[src/rtl/reg_rr_arbiter.sv]
`default_nettype none
// ============================================================================
//  Module      : reg_rr_arbiter
//  Description : Round-robin arbiter that funnels NUM_REQ requester ports onto
//                a single downstream register bus, one transaction at a time,
//                with an optional downstream wait timeout.
//  Revision    : 1.0 - initial release
// ============================================================================
module reg_rr_arbiter #(
  parameter int NUM_REQ        = 4,
  parameter int ADDR_WIDTH     = 32,
  parameter int DATA_WIDTH     = 32,
  parameter int TIMEOUT_CYCLES = 256
) (
  input  logic                            clk_i,
  input  logic                            rst_i,
  // requester side
  input  logic [NUM_REQ-1:0]              req_valid_i,
  input  logic [NUM_REQ-1:0]              req_write_i,
  input  logic [NUM_REQ*ADDR_WIDTH-1:0]   req_addr_i,
  input  logic [NUM_REQ*DATA_WIDTH-1:0]   req_wdata_i,
  input  logic [NUM_REQ*DATA_WIDTH/8-1:0] req_wstrb_i,
  output logic [NUM_REQ-1:0]              rsp_ready_o,
  output logic [DATA_WIDTH-1:0]           rsp_rdata_o,
  output logic                            rsp_error_o,
  // downstream register bus
  output logic                            reg_valid_o,
  output logic                            reg_write_o,
  output logic [ADDR_WIDTH-1:0]           reg_addr_o,
  output logic [DATA_WIDTH-1:0]           reg_wdata_o,
  output logic [DATA_WIDTH/8-1:0]         reg_wstrb_o,
  input  logic                            reg_ready_i,
  input  logic [DATA_WIDTH-1:0]           reg_rdata_i,
  input  logic                            reg_error_i,
  output logic                            timeout_o
);

  localparam int IDX_W       = (NUM_REQ > 1) ? $clog2(NUM_REQ) : 1;
  localparam int STRB_W      = DATA_WIDTH / 8;
  localparam int CNT_W       = (TIMEOUT_CYCLES > 0) ? $clog2(TIMEOUT_CYCLES + 1) : 1;
  localparam bit TO_EN       = (TIMEOUT_CYCLES > 0);
  localparam int TO_LAST_INT = (TIMEOUT_CYCLES > 0) ? (TIMEOUT_CYCLES - 1) : 0;
  localparam logic [CNT_W-1:0] TO_LAST = TO_LAST_INT[CNT_W-1:0];
  localparam logic [CNT_W-1:0] CNT_MAX = {CNT_W{1'b1}};

  localparam logic [0:0] ST_IDLE = 1'b0;
  localparam logic [0:0] ST_BUSY = 1'b1;

  // (base + off) mod NUM_REQ without a divider; off is always < NUM_REQ
  function automatic logic [IDX_W-1:0] wrap_idx(input logic [IDX_W-1:0] base, input int off);
    int s;
    s = int'(base) + off;
    if (s >= NUM_REQ) s = s - NUM_REQ;
    return s[IDX_W-1:0];
  endfunction

  // --------------------------------------------------------------------------
  // State and latched transaction fields
  // --------------------------------------------------------------------------
  logic [0:0]            state_q,    state_d;
  logic [IDX_W-1:0]      rr_ptr_q,   rr_ptr_d;
  logic [IDX_W-1:0]      grant_q,    grant_d;
  logic [CNT_W-1:0]      wait_cnt_q, wait_cnt_d;
  logic                  write_q,    write_d;
  logic [ADDR_WIDTH-1:0] addr_q,     addr_d;
  logic [DATA_WIDTH-1:0] wdata_q,    wdata_d;
  logic [STRB_W-1:0]     wstrb_q,    wstrb_d;

  // --------------------------------------------------------------------------
  // Unpack the per-requester buses into arrays indexed by requester number
  // --------------------------------------------------------------------------
  logic [ADDR_WIDTH-1:0] w_addr  [NUM_REQ];
  logic [DATA_WIDTH-1:0] w_wdata [NUM_REQ];
  logic [STRB_W-1:0]     w_wstrb [NUM_REQ];

  for (genvar gi = 0; gi < NUM_REQ; gi++) begin : g_unpack
    assign w_addr[gi]  = req_addr_i[gi*ADDR_WIDTH +: ADDR_WIDTH];
    assign w_wdata[gi] = req_wdata_i[gi*DATA_WIDTH +: DATA_WIDTH];
    assign w_wstrb[gi] = req_wstrb_i[gi*STRB_W +: STRB_W];
  end

  // --------------------------------------------------------------------------
  // Arbitration: first valid requester at or above rr_ptr, wrapping around
  // --------------------------------------------------------------------------
  logic             w_any_req;
  logic [IDX_W-1:0] w_arb_idx;

  // Scan requesters starting at the round-robin pointer
  always_comb begin
    logic [IDX_W-1:0] cand;
    w_any_req = 1'b0;
    w_arb_idx = '0;
    cand      = '0;
    for (int k = 0; k < NUM_REQ; k++) begin
      cand = wrap_idx(rr_ptr_q, k);
      if (!w_any_req && req_valid_i[cand]) begin
        w_any_req = 1'b1;
        w_arb_idx = cand;
      end
    end
  end

  // --------------------------------------------------------------------------
  // Completion conditions while BUSY. A ready in the last wait cycle wins over
  // the timeout, so the timeout term requires reg_ready_i low.
  // --------------------------------------------------------------------------
  logic w_busy;
  logic w_timeout_hit;
  logic w_done;

  assign w_busy        = (state_q == ST_BUSY);
  assign w_timeout_hit = TO_EN && w_busy && !reg_ready_i && (wait_cnt_q == TO_LAST);
  assign w_done        = w_busy && (reg_ready_i || w_timeout_hit);

  // State register: everything returns to zero on reset, including the pointer
  always_ff @(posedge clk_i) begin
    if (rst_i) begin
      state_q    <= ST_IDLE;
      rr_ptr_q   <= '0;
      grant_q    <= '0;
      wait_cnt_q <= '0;
      write_q    <= 1'b0;
      addr_q     <= '0;
      wdata_q    <= '0;
      wstrb_q    <= '0;
    end else begin
      state_q    <= state_d;
      rr_ptr_q   <= rr_ptr_d;
      grant_q    <= grant_d;
      wait_cnt_q <= wait_cnt_d;
      write_q    <= write_d;
      addr_q     <= addr_d;
      wdata_q    <= wdata_d;
      wstrb_q    <= wstrb_d;
    end
  end

  // Next-state logic: grant and latch in IDLE, count and complete in BUSY
  always_comb begin
    state_d    = state_q;
    rr_ptr_d   = rr_ptr_q;
    grant_d    = grant_q;
    wait_cnt_d = wait_cnt_q;
    write_d    = write_q;
    addr_d     = addr_q;
    wdata_d    = wdata_q;
    wstrb_d    = wstrb_q;
    case (state_q)
      ST_IDLE: begin
        if (w_any_req) begin
          state_d    = ST_BUSY;
          grant_d    = w_arb_idx;
          write_d    = req_write_i[w_arb_idx];
          addr_d     = w_addr[w_arb_idx];
          wdata_d    = w_wdata[w_arb_idx];
          wstrb_d    = w_wstrb[w_arb_idx];
          wait_cnt_d = '0;
        end
      end
      ST_BUSY: begin
        if (w_done) begin
          // no arbitration in a completion cycle: always pass through IDLE
          state_d  = ST_IDLE;
          rr_ptr_d = wrap_idx(grant_q, 1);
        end else if (wait_cnt_q != CNT_MAX) begin
          // saturate so a disabled timeout never sees the counter wrap
          wait_cnt_d = wait_cnt_q + 1'b1;
        end
      end
      default: begin
        state_d = ST_IDLE;
      end
    endcase
  end

  // Output logic: everything is driven from latched fields while BUSY and is
  // forced to zero in IDLE or while reset is asserted, so an aborted
  // transaction never produces a response.
  always_comb begin
    reg_valid_o = 1'b0;
    reg_write_o = 1'b0;
    reg_addr_o  = '0;
    reg_wdata_o = '0;
    reg_wstrb_o = '0;
    rsp_ready_o = '0;
    rsp_rdata_o = '0;
    rsp_error_o = 1'b0;
    timeout_o   = 1'b0;
    if (w_busy && !rst_i) begin
      reg_valid_o = 1'b1;
      reg_write_o = write_q;
      reg_addr_o  = addr_q;
      reg_wdata_o = wdata_q;
      reg_wstrb_o = wstrb_q;
      rsp_rdata_o = reg_rdata_i;
      rsp_error_o = reg_error_i;
      if (w_timeout_hit) begin
        rsp_ready_o[grant_q] = 1'b1;
        rsp_error_o          = 1'b1;
        rsp_rdata_o          = '0;
        timeout_o            = 1'b1;
      end else if (reg_ready_i) begin
        rsp_ready_o[grant_q] = 1'b1;
      end
    end
  end

endmodule
`default_nettype wire

[config.mk]
export PLATFORM = ihp-sg13g2
export DESIGN_NAME = reg_rr_arbiter
export DESIGN_NICKNAME = d
export VERILOG_FILES = /design/src/rtl/reg_rr_arbiter.sv
export SDC_FILE = /design/constraint.sdc
export NUM_CORES = 1
export LEC_CHECK = 0
export ABC_AREA = 1
export BUFFER_PORTS_ARGS = -buffer_cell sg13g2_buf_2
export CORE_ASPECT_RATIO = 1.5
export CORE_MARGIN = 17
export CORE_UTILIZATION = 49
export CTS_CLUSTER_DIAMETER = 60
export CTS_CLUSTER_SIZE = 5
export DETAILED_ROUTE_END_ITERATION = 10
export GPL_TIMING_DRIVEN = 0
export HOLD_SLACK_MARGIN = 0.15
export PLACE_DENSITY = 0.83
export SYNTH_ARGS = -nofsm -noshare
export SYNTH_HDL_FRONTEND = slang
export SYNTH_SLANG_ARGS = --single-unit
export TNS_END_PERCENT = 20
[constraint.sdc]
create_clock -name clk_i -period 1.95 [get_ports clk_i]
set_input_delay 0.585 -clock clk_i [delete_from_list [all_inputs] [get_ports clk_i]]
set_output_delay 0.585 -clock clk_i [all_outputs]
set_load 0.02 [all_outputs]
* Yosys cells after proc, flatten, opt, wreduce, memory -nomap -nowiden
Cells that the tools add are included. W data, S select, Z words.
Storage, ports and cells: bits of input ports 316, output and inout bits 108, register bits 83
Cells by class: eq/ne operators 5, bitwise logic cells 2, magnitude comparators 13, add/sub/neg operators 10, mux-type cells 55, reductions and logical operators 17
Operator list (count):
- $mux W32 | 8
- $bmux W32 S2 | 2
- $mux W9 | 3
- $mux W4 | 6
- $lt A2 B3 Y1 const B | 6
- $mux W1 | 18
- $mux W2 | 9
- $pmux W9 S2 | 1
- $ge A3 B3 Y1 const B | 5
- $bmux W1 S2 | 5
- $sub A2 B1 Y2 const B | 5
- $add A9 B1 Y9 const B | 1
- $eq A9 B8 Y1 const B | 1
- $ne A9 B9 Y1 const B | 1
- $bmux W4 S2 | 1
- $logic_and A1 B1 Y1 | 8
- $add A2 B1 Y3 const B | 2
- $add A2 B2 Y3 const B | 2
- $logic_not A1 Y1 | 5
- $ne A2 B2 Y1 const B | 2
- $reduce_and A2 Y1 | 2
- $ge A2 B3 Y1 const B | 1
- $not A2 Y3 | 1
- $reduce_and A3 Y1 | 1
- 6 further kinds | 6

* Depth between registers and ports, before layout
Gate-level depths: netlist (run 1).
word-level depth 18, depth in mapped cells 18, gate-level depth less buffers 15

* Least setup slack after synthesis (run 1)
OpenSTA, ideal clock, no wires.
path type in2out, from input port rst_i, to output port rsp_error_o, buffers on the path 3, slack 0.066 ns, required time 1.365 ns, arrival 1.299 ns, stages on the path 6, cell sequence nor2_1 > buf_1 > inv_1 > buf_1 > buf_1 > a21oi_1
Between the ends: longest elaborated chain between the ends 3
RTL lines:
- from (decl) | line 16 | input logic rst_i,
- $logic_not A1 Y1 | line 189 | if (w_busy && !rst_i) begin
- $logic_and A1 B1 Y1 | line 189
- $mux W1 | line 189
- to (decl) | line 25 | output logic rsp_error_o,
No other way between the ends.

* Worst setup path in the final report (run 1)
from register wait_cnt_q[0], to output port rsp_ready_o[2]
Between the ends: longest elaborated chain between the ends 4
RTL lines:
- from (decl) | line 63 | logic [CNT_W-1:0] wait_cnt_q, wait_cnt_d;
- from (signal assigned) | line 130 | wait_cnt_q <= wait_cnt_d;
- $eq A9 B8 Y1 | line 112 | assign w_timeout_hit = TO_EN && w_busy && !reg_ready_i && (wait_cnt_q == TO_LAST);
- $logic_and A1 B1 Y1 | line 112
- $mux W4 | line 197 | if (w_timeout_hit) begin
- $mux W4 | line 189
- to (decl) | line 23 | output logic [NUM_REQ-1:0] rsp_ready_o,
No other way between the ends.

==> qor.txt, run 1 <==
Grt Metal4 use = 0.0161
Number of detailed-routing iterations run before antenna repair = 5
Fin crit share = 1.20
CTS clk-pin slew, worst paths = 0.03 ns
Fmax = 0.427 GHz
Hold Vio Cnt, Final = 0
Cell family contributing the most delay on the critical path = simple AND/OR/NAND/NOR gates
Avg WL per Cell = 29.3 um
Total gr overflow = 0
Cell mode on critical path = nand2_2
Cell accounting for the most synthesized area = dfrbpq_1
Final Setup Violations = 51
Hpwl dp = 42800 um
Worst Hold Margin = 0.310 ns
GRT Metal2 Usage = 0.437
Global route hottest layer = Metal2
Setup TNS = -10.59 ns
Initial antenna violation count = 0
Filler instances = 1206
Die X = 169 um
Initial drt markers = 919
Crit path buf inv count = 4
Worst Setup Start Kind = flip-flop
TritonCTS Buffers = 17
Num ports = 424
Simple-gate portion of the synthesized area = 0.464
Xor/xnor cell area share of the yosys netlist = 0.00326
Most frequent cells in the layout = buf_2, nand2_1, nand3_1
Fin cells = 1811
GR Util All Layers = 0.169
Yosys top cell area share = 0.304
Root Buffer = buf_8
Hold Crit Class = flip-flop to flip-flop
Setup crit end kind = output pin
Cells after Synth = 1138
Max-fanout violation count = 1
First-pass GRT wire length = 73300 um
Placed cells = 1738
Max clock buf depth = 2
Post-synth cell types = 25
Mapped Area = 13400 sq um
RSZ-0062 raised after global routing = yes
Status = complete, but fails checks
Syn Area/Cell = 11.7 sq um
Core Footprint = 26400 sq um
Slew HR = 0.900
WL Metal3 = 22200 um
Initial Utilization = 0.506
N_taps = 0
Final min period = 2.34 ns
Failing checks = max-fanout violations, negative setup slack
Largest fanout on the critical path = 6
Combinational family with the most area after synthesis = simple AND/OR/NAND/NOR gates
Compound-Gate Fraction of Synth Area = 0.107
Largest net degree at the start of global routing = 17
Peak supply drop = 0.0128 V
#FFs+latches synth = 83
Seq/Total Area, Yosys = 0.304
Metal4 WL = 4560 um
Area delta synth->final = 57.4%
Metal2 wire length = 26100 um
Crit-path slowest cell = dfrbpq_2
H-Tree Depth = 4
Slew Viols, Final = 0
Synth top area cells = dfrbpq_1, nand2_1, nand3_1
Vias per cell = 5.75
Synth warn = 1
Clock latency on the worst-skew pair = 0.30 ns
Port Buffer Count = 423
Die area = 39900 sq um
# rows = 52
WP data arrival = 1.76 ns
Final wirelength = 53000 um
Global-route Metal3 utilization = 0.246
Mux cell area share after synthesis = 0
Vias = 10.4k
Final #Nets = 2116
Fraction of layout cells with a size suffix above 1 = 0.377
Clock Skews = 0.00836 ns
CP required = 1.36 ns
Final setup margin = -0.391 ns
Diode count = 0
Slew @ Worst Pin = 0.250 ns
TritonCTS clock tree = built
# clock sinks = 83
Die Ht = 236 um
Remaining antenna violation count = 0
Crit Path Class = flip-flop to output pin
RePlAce Congestion = 0.646
CTS Hold Bufs = 0
PD cells = 368 nW/um^2
Max_cap viols = 0
DRC = 0
Worst path cell trace = nand2_2, inv_2, nand2_2, nor2_2, nand2_2, nor2_2, buf_1, nand2_2, nor2b_2, nand2_2, buf_8, nand2b_2, nand3_1, nor2_1, buf_2
Leak = 516 nW
Most common cell after layout, fill and taps aside = buf_2
Number of global-route vias before repair = 9413
Critical path's largest stage delay = 0.19 ns
area by class of cell:
| type | instances | area (sq um) | area share |
|---|---|---|---|
| Timing Repair Buffer | 563 | 5830 | 0.277 |
| Buffer | 96 | 1430 | 0.0680 |
| Tie cell | 83 | 602 | 0.0286 |
| Sequential cell | 83 | 4070 | 0.194 |
| Inverter | 49 | 299 | 0.0142 |
| Multi-Input combinational cell | 907 | 7980 | 0.379 |
| Clock inverter | 13 | 70.8 | 0.00336 |
| Clock buffer | 17 | 749 | 0.0356 |
through the flow:
stage                     power (W)  worst slack, ns  area [sq um]  utilization
after floorplan             0.00445           0.0657         14000            -
after global placement      0.00516           -0.390         17800        0.673
after detailed placement    0.00541           -0.927         18500        0.700
after CTS                   0.00740           -0.204         20100        0.763
after global routing        0.00806           -0.474         21000        0.796
final                       0.00775           -0.391         21000        0.796
synthesized netlist by cell type:
| library cell | instances |
|---|---|
| nor2b_1 | 94 |
| a21oi_1 | 86 |
| nand2_1 | 325 |
| o21ai_1 | 68 |
| nand2_2 | 18 |
| buf_4 | 6 |
| inv_1 | 45 |
| and3_1 | 33 |
| tiehi | 1 |
| buf_1 | 42 |
| inv_8 | 1 |
| nand3_1 | 169 |
| nand2b_1 | 1 |
| dfrbpq_1 | 83 |
| xnor2_1 | 2 |
| nor3_1 | 9 |
| nor2_2 | 7 |
| nor2b_2 | 1 |
| xor2_1 | 1 |
| a21oi_2 | 2 |
| nor2_1 | 91 |
| buf_8 | 26 |
| buf_2 | 21 |
| inv_2 | 3 |
| buf_16 | 3 |
logic make-up after synthesis:
| logic type | after synthesis |
|---|---|
| AOI/OAI and AO/OA | 156 |
| xor gates and xnor gates | 3 |
| buffers and inverters | 147 |
| other | 1 |
| and+or+nand+nor | 748 |
| DFF | 83 |
metal layers:
layer   vias up  part of all wire
Metal5        -            0.0027
Metal4        8             0.086
Metal3      647              0.42
Metal2     4757              0.49
Metal1     5007                 -
report_power, final:
group	switching [W]	total [W]	internal, W
combinational	0.00159	0.00307	0.00147
clock	0.000624	0.00187	0.00125
sequential	0.0000975	0.00281	0.00271
total	0.00232	0.00775	0.00543
timing repair:
action                                  CTS  global route
gates resized for setup                 118           146
pin swaps                                 9            17
endpoints found under the setup margin  181           180
setup buffers                            42            11
worst paths after layout:
path,startpoint,endpoint,slack [ns],depth (start not counted)
worst min-delay path,wait_cnt_q[8]$_SDFFE_PP0P_,wait_cnt_q[8]$_SDFFE_PP0P_,0.31,1
worst max-delay path,wait_cnt_q[0]$_SDFFE_PP0P_,rsp_ready_o[2],-0.39,15
worst min register to register,wait_cnt_q[8]$_SDFFE_PP0P_,wait_cnt_q[8]$_SDFFE_PP0P_,0.31,1
worst max register to register,rr_ptr_q[0]$_SDFFE_PP0P_,wdata_q[29]$_SDFFE_PP0P_,0.01,18
state kept, by name, summed over array words and instances, names as in the netlist:
name        cells
addr_q         32
wdata_q        32
wait_cnt_q      9
wstrb_q         4
grant_q         2
rr_ptr_q        2
state_q         1
write_q         1
(Power assumes the default switching activity.)
==> inputs of run 2 (changes only) <==
--- a/config.mk
+++ b/config.mk
@@ -7,15 +7,17 @@
 export LEC_CHECK = 0
 export ABC_AREA = 1
 export BUFFER_PORTS_ARGS = -buffer_cell sg13g2_buf_2
+export CELL_PAD_IN_SITES_DETAIL_PLACEMENT = 1
+export CELL_PAD_IN_SITES_GLOBAL_PLACEMENT = 1
 export CORE_ASPECT_RATIO = 1.5
 export CORE_MARGIN = 17
-export CORE_UTILIZATION = 49
+export CORE_UTILIZATION = 34
 export CTS_CLUSTER_DIAMETER = 60
 export CTS_CLUSTER_SIZE = 5
 export DETAILED_ROUTE_END_ITERATION = 10
 export GPL_TIMING_DRIVEN = 0
 export HOLD_SLACK_MARGIN = 0.15
-export PLACE_DENSITY = 0.83
+export PLACE_DENSITY_LB_ADDON = 0.1
 export SYNTH_ARGS = -nofsm -noshare
 export SYNTH_HDL_FRONTEND = slang
 export SYNTH_SLANG_ARGS = --single-unit
==> qor.txt, run 2 (synthesized netlist as in run 1, its figures left out) <==
Status = complete, but fails checks
Failing checks = max-fanout violations, negative setup slack
DRC = 0
Net switching power = 0.00245 W
Setup crit end kind = output pin
Number of global-route vias before repair = 10.5k
PD cells = 367 nW/um^2
Logic gate share of total power = 0.408
Max_cap viols = 0
Path depth of the worst reg2reg path = 17
Total gr overflow = 0
H-Tree Depth = 4
Number of detailed-routing iterations run before antenna repair = 4
Start point of the worst min-delay path = wait_cnt_q[7]$_SDFFE_PP0P_
Die X = 196 um
FF-to-FF Start = rr_ptr_q[0]$_SDFFE_PP0P_
TritonCTS Buffers = 17
WP data arrival = 1.72 ns
Port Buffer Count = 423
Peak supply drop = 0.00472 V
Worst hold path depth = 2
Initial antenna violation count = 0
First-pass GRT wire length = 87300 um
Avg WL per Cell = 33.5 um
RSZ-0062 raised after global routing = yes
Final #Nets = 2151
Clock latency on the worst-skew pair = 0.31 ns
Hold EP = wait_cnt_q[7]$_SDFFE_PP0P_
GR Util All Layers = 0.149
Sw Ratio = 0.307
Initial drt markers = 662
R2R Setup Slk = -0.05 ns
Leak = 1030 nW
Diode count = 0
Final Setup Violations = 113
Max-fanout violation count = 1
Hold Vio Cnt, Final = 0
Slew HR = 0.886
Finished Core Util = 0.565
Initial Utilization = 0.348
CTS clk-pin slew, worst paths = 0.03 ns
Area delta synth->final = 62.4%
Hold Crit Class = flip-flop to flip-flop
Remaining antenna violation count = 0
Sequential share of power = 0.352
Core Footprint = 38400 sq um
Slew Viols, Final = 0
Internal = 0.00552 W
Die area = 54200 sq um
Vias = 10.3k
Vias per cell = 5.56
# rows = 63
CP required = 1.36 ns
Pre-CTS setup slack = -1.10 ns
Largest net degree at the start of global routing = 17
Num ports = 424
Fin crit share = 1.18
Max clock buf depth = 2
Final setup margin = -0.356 ns
TritonCTS clock tree = built
N_taps = 0
Filler instances = 2914
Fmax = 0.434 GHz
Clock Skews = 0.00531 ns
Largest fanout on the critical path = 3
Root Buffer = buf_8
Final wirelength = 61900 um
# clock sinks = 83
Worst Setup Start Kind = flip-flop
Most common cell after layout, fill and taps aside = buf_2
RePlAce Congestion = 0.586
Fraction of layout cells with a size suffix above 1 = 0.368
Hpwl dp = 48700 um
Slew @ Worst Pin = 0.287 ns
Final min period = 2.31 ns
Most frequent cells in the layout = buf_2, nand2_1, nand3_1
Worst Hold Margin = 0.305 ns
Worst R2R End = addr_q[2]$_SDFFE_PP0P_
Clock share of power = 0.239
Leading registers by flop count = addr_q x32, wdata_q x32, wait_cnt_q x9
Die Ht = 277 um
Crit Path Class = flip-flop to output pin
-- run 2: cell count changes in the layout (fill, tap and decap cells not counted), moves of 3 or more --
| cell | delta |
|---|---|
| buf_8 | +14 |
| nor2b_1 | +12 |
| buf_2 | -9 |
| a21oi_1 | +11 |
| buf_4 | +3 |
| buf_16 | +7 |
| nor2b_2 | -12 |
| a21oi_2 | -11 |
| buf_1 | +20 |
-- run 2: how the worst max path moves through the flow --
| stage | depth (start not counted) | start | to |
|---|---|---|---|
| after floorplan | 6 | rst_i | rsp_error_o |
| after global placement | 8 | rst_i | reg_addr_o[24] |
| after detailed placement | 20 | req_valid_i[3] | addr_q[1]$_SDFFE_PP0P_ |
| after CTS | 14 | wait_cnt_q[1]$_SDFFE_PP0P_ | rsp_ready_o[0] |
| after global routing | 16 | wait_cnt_q[1]$_SDFFE_PP0P_ | rsp_ready_o[0] |
| final | 16 | wait_cnt_q[1]$_SDFFE_PP0P_ | rsp_ready_o[0] |
-- run 2: cell type report --
type	instances	area, sq um	area share
multi-input combinational	907	7890	0.364
tie	83	602	0.0278
inverter	49	296	0.0136
buffer	96	1500	0.0692
clock buffer	17	749	0.0345
clock inverter	13	70.8	0.00326
sequential	83	4070	0.188
timing repair buffer	598	6510	0.300
-- run 2: power by group through the flow --
stage | Clock (W) | Sequential [W] | Combinational, W
2_1_floorplan | 0 | 0.00279 | 0.00166
3_3_place_gp | 0 | 0.00281 | 0.00245
3_5_place_dp | 0 | 0.00282 | 0.00271
6_report | 0.00190 | 0.00281 | 0.00325
5_1_grt | 0.00199 | 0.00283 | 0.00352
4_1_cts | 0.00191 | 0.00280 | 0.00294
-- run 2: routing by layer --
metal	wire [um]	vias to the layer above	global-route usage
Metal1	-	5078	-
Metal2	33300	4857	0.391
Metal3	25000	336	0.212
Metal4	3550	0	0.0173
Metal5	0	-	0
-- run 2: worst max-delay path, stage by stage (launching register included) --
cell      delay, ns
dfrbpq_2       0.19
nand2_2        0.05
inv_2          0.04
nand2_2        0.06
nor2_2         0.07
nand2_2        0.07
nor2_2         0.07
buf_1          0.09
nand2_2        0.06
nor2b_2        0.07
nand2_2        0.07
buf_8          0.09
nand2b_2       0.04
nand3_1        0.13
buf_2          0.13
nor2_2         0.06
buf_2          0.11
-- run 2: metrics by stage --
stage | instances | cell area, sq um | power, W | setup TNS (ns)
2_1_floorplan | 1220 | 14000 | 0.00445 | 0
3_3_place_gp | 1643 | 17800 | 0.00526 | -29.61
3_5_place_dp | 1736 | 18500 | 0.00553 | -112.83
4_1_cts | 1873 | 21000 | 0.00765 | -11.13
5_1_grt | 1846 | 21700 | 0.00834 | -31.38
6_report | 1846 | 21700 | 0.00797 | -18.30
-- run 2: what timing repair did --
action                                  4_1_cts  5_1_grt
gates resized for setup                     173      123
endpoints found under the setup margin      182      190
setup buffers                               109       25
pin swaps                                     9       24
endpoints found under the hold margin         0        0
hold buffers                                  0        0
==> inputs of run 3 (changes only) <==
--- a/config.mk
+++ b/config.mk
@@ -5,13 +5,12 @@
 export SDC_FILE = /design/constraint.sdc
 export NUM_CORES = 1
 export LEC_CHECK = 0
-export ABC_AREA = 1
 export BUFFER_PORTS_ARGS = -buffer_cell sg13g2_buf_2
 export CELL_PAD_IN_SITES_DETAIL_PLACEMENT = 1
 export CELL_PAD_IN_SITES_GLOBAL_PLACEMENT = 1
 export CORE_ASPECT_RATIO = 1.5
 export CORE_MARGIN = 17
-export CORE_UTILIZATION = 34
+export CORE_UTILIZATION = 38
 export CTS_CLUSTER_DIAMETER = 60
 export CTS_CLUSTER_SIZE = 5
 export DETAILED_ROUTE_END_ITERATION = 10
==> qor.txt, run 3 <==
Largest fanout on the critical path = 8
WP data arrival = 1.58 ns
Hpwl dp = 62700 um
Worst hold path depth = 1
Crit-path slowest cell = dfrbpq_2
TritonCTS clock tree = built
CP required = 1.36 ns
Cell accounting for the most synthesized area = dfrbpq_1
Status = complete, but fails checks
Mapped Area = 16900 sq um
Vias per cell = 6.60
Pwr Total = 0.00639 W
Cells after Synth = 1378
Die area = 60200 sq um
Clock Skews = 0.00447 ns
Avg WL per Cell = 37.3 um
H-Tree Depth = 4
Leak = 1120 nW
Area delta synth->final = 46.9%
Number of global-route vias before repair = 13.4k
Count leader, synth = nand3_1
Final setup margin = -0.219 ns
Max-fanout violation count = 1
Final #Nets = 2388
N_taps = 0
Peak supply drop = 0.00575 V
Filler instances = 3298
TritonCTS Buffers = 17
Slew @ Worst Pin = 0.348 ns
PD cells = 258 nW/um^2
Initial drt markers = 1166
RePlAce Congestion = 0.566
Worst path cell trace = nand4_1, nor3_2, nand3b_1, and2_2, buf_8, buf_16, buf_16, and2_2, buf_8
Num ports = 424
Seq/Total Area, Yosys = 0.241
Initial antenna violation count = 0
Remaining antenna violation count = 0
Die Ht = 292 um
Hold Crit Class = flip-flop to flip-flop
Post-synth cell types = 35
Total gr overflow = 0
Final wirelength = 77700 um
Worst Setup Start Kind = flip-flop
Clock latency on the worst-skew pair = 0.31 ns
Worst Hold Margin = 0.290 ns
Path depth of the worst reg2reg path = 11
Fin crit share = 1.11
Die X = 206 um
Number of detailed-routing iterations run before antenna repair = 4
RSZ-0062 raised after global routing = yes
Most frequent cells in the layout = buf_2, buf_1, nand3_1
Max_cap viols = 0
DRC = 0
Fraction of layout cells with a size suffix above 1 = 0.290
Setup crit end kind = output pin
Core Footprint = 43400 sq um
Port Buffer Count = 420
Largest net degree at the start of global routing = 17
Synth warn = 1
Leading registers by flop count = addr_q x32, wdata_q x32, wait_cnt_q x9
Critical path's largest stage delay = 0.19 ns
Initial Utilization = 0.389
Max clock buf depth = 2
Most common cell after layout, fill and taps aside = buf_2
CTS clk-pin slew, worst paths = 0.03 ns
Crit Path Class = flip-flop to output pin
Hold Vio Cnt, Final = 0
Pre-CTS setup slack = -0.701 ns
Vias = 13.7k
Diode count = 0
Fmax = 0.461 GHz
GR Util All Layers = 0.166
Yosys top cell area share = 0.241
First-pass GRT wire length = 109000 um
Synth Flop Type = dfrbpq_1
# clock sinks = 83
Failing checks = max-fanout violations, negative setup slack
Syn Area/Cell = 12.2 sq um
#FFs+latches synth = 83
Slew Viols, Final = 0
Commonest cells in the netlist = nand3_1, o21ai_1, buf_1, nor2b_1, and2_1
Synth top area cells = dfrbpq_1, nand3_1, o21ai_1
Slew HR = 0.861
Root Buffer = buf_8
# rows = 67
Final Setup Violations = 41
Final min period = 2.17 ns
-- run 3: changes by cell type after synthesis, sizes merged, moves of 58 or more --
cell	change
nor2	-80
and2	+106
nand3	+58
buf	+80
and4	+82
nand2	-279
nand4	+58
a221oi	+70
o21ai	+68
-- run 3: worst paths after layout --
check                              from                          to  slack, ns
max          wait_cnt_q[2]$_SDFFE_PP0P_             rsp_rdata_o[25]      -0.22
min          wait_cnt_q[5]$_SDFFE_PP0P_  wait_cnt_q[5]$_SDFFE_PP0P_       0.29
max reg2reg    rr_ptr_q[0]$_SDFFE_PP0P_     wdata_q[0]$_SDFFE_PP0P_       0.13
min reg2reg  wait_cnt_q[5]$_SDFFE_PP0P_  wait_cnt_q[5]$_SDFFE_PP0P_       0.29
-- run 3: cell type report --
type / instances / area (sq um) / area share
multi-input combinational: 1106 / 11300 / 0.456
timing repair buffer: 593 / 6170 / 0.249
sequential: 83 / 4080 / 0.164
buffer: 178 / 1750 / 0.0705
clock buffer: 17 / 749 / 0.0302
tie: 83 / 602 / 0.0243
inverter: 10 / 72.6 / 0.00293
clock inverter: 13 / 70.8 / 0.00286
-- run 3: what timing repair did --
item,4_1_cts,5_1_grt
setup buffers,8,4
resized for setup,123,57
endpoints found under the setup margin,157,132
hold buffers,0,0
pin swaps,37,7
-- run 3: metrics by stage --
step,std cells,setup TNS (ns),instance area [sq um],utilization
floorplan,1460,0,17500,-
global placement,1880,-34.89,21300,0.492
detailed placement,2041,-78.25,22500,0.519
CTS,2079,-4.99,24400,0.561
global route,2083,-12.15,24800,0.571
finish,2083,-6.61,24800,0.571
-- run 3: layer usage --
metal	global-route usage	routed length (um)
Metal2	0.425	39300
Metal3	0.241	32600
Metal5	0	37
Metal4	0.0181	5800
-- run 3: logic make-up (layout without fill, tap and decap cells) --
logic type | Yosys count | after routing | share of synthesized area
and+or+nand+nor | 743 | 743 | 0.428
AOI/OAI and AO/OA | 358 | 358 | 0.227
buffers and inverters | 188 | 811 | 0.0978
DFF | 83 | 83 | 0.241
muxes | 4 | 4 | 0.00430
other | 1 | 83 | 0.000430
xor gates and xnor gates | 1 | 1 | 0.000860
-- run 3: where the power goes --
group          switching (W)  internal [W]  total [W]
clock network       0.000673       0.00125    0.00192
registers          0.0000716       0.00256    0.00263
logic               0.000999      0.000835    0.00183
-- run 3: worst max-delay path, delay by kind of cell, from the launching register on --
| kind | cells | cell delay, ns |
|---|---|---|
| simple gates | 5 | 0.75 |
| buf+inv | 4 | 0.33 |
| flops | 1 | 0.19 |
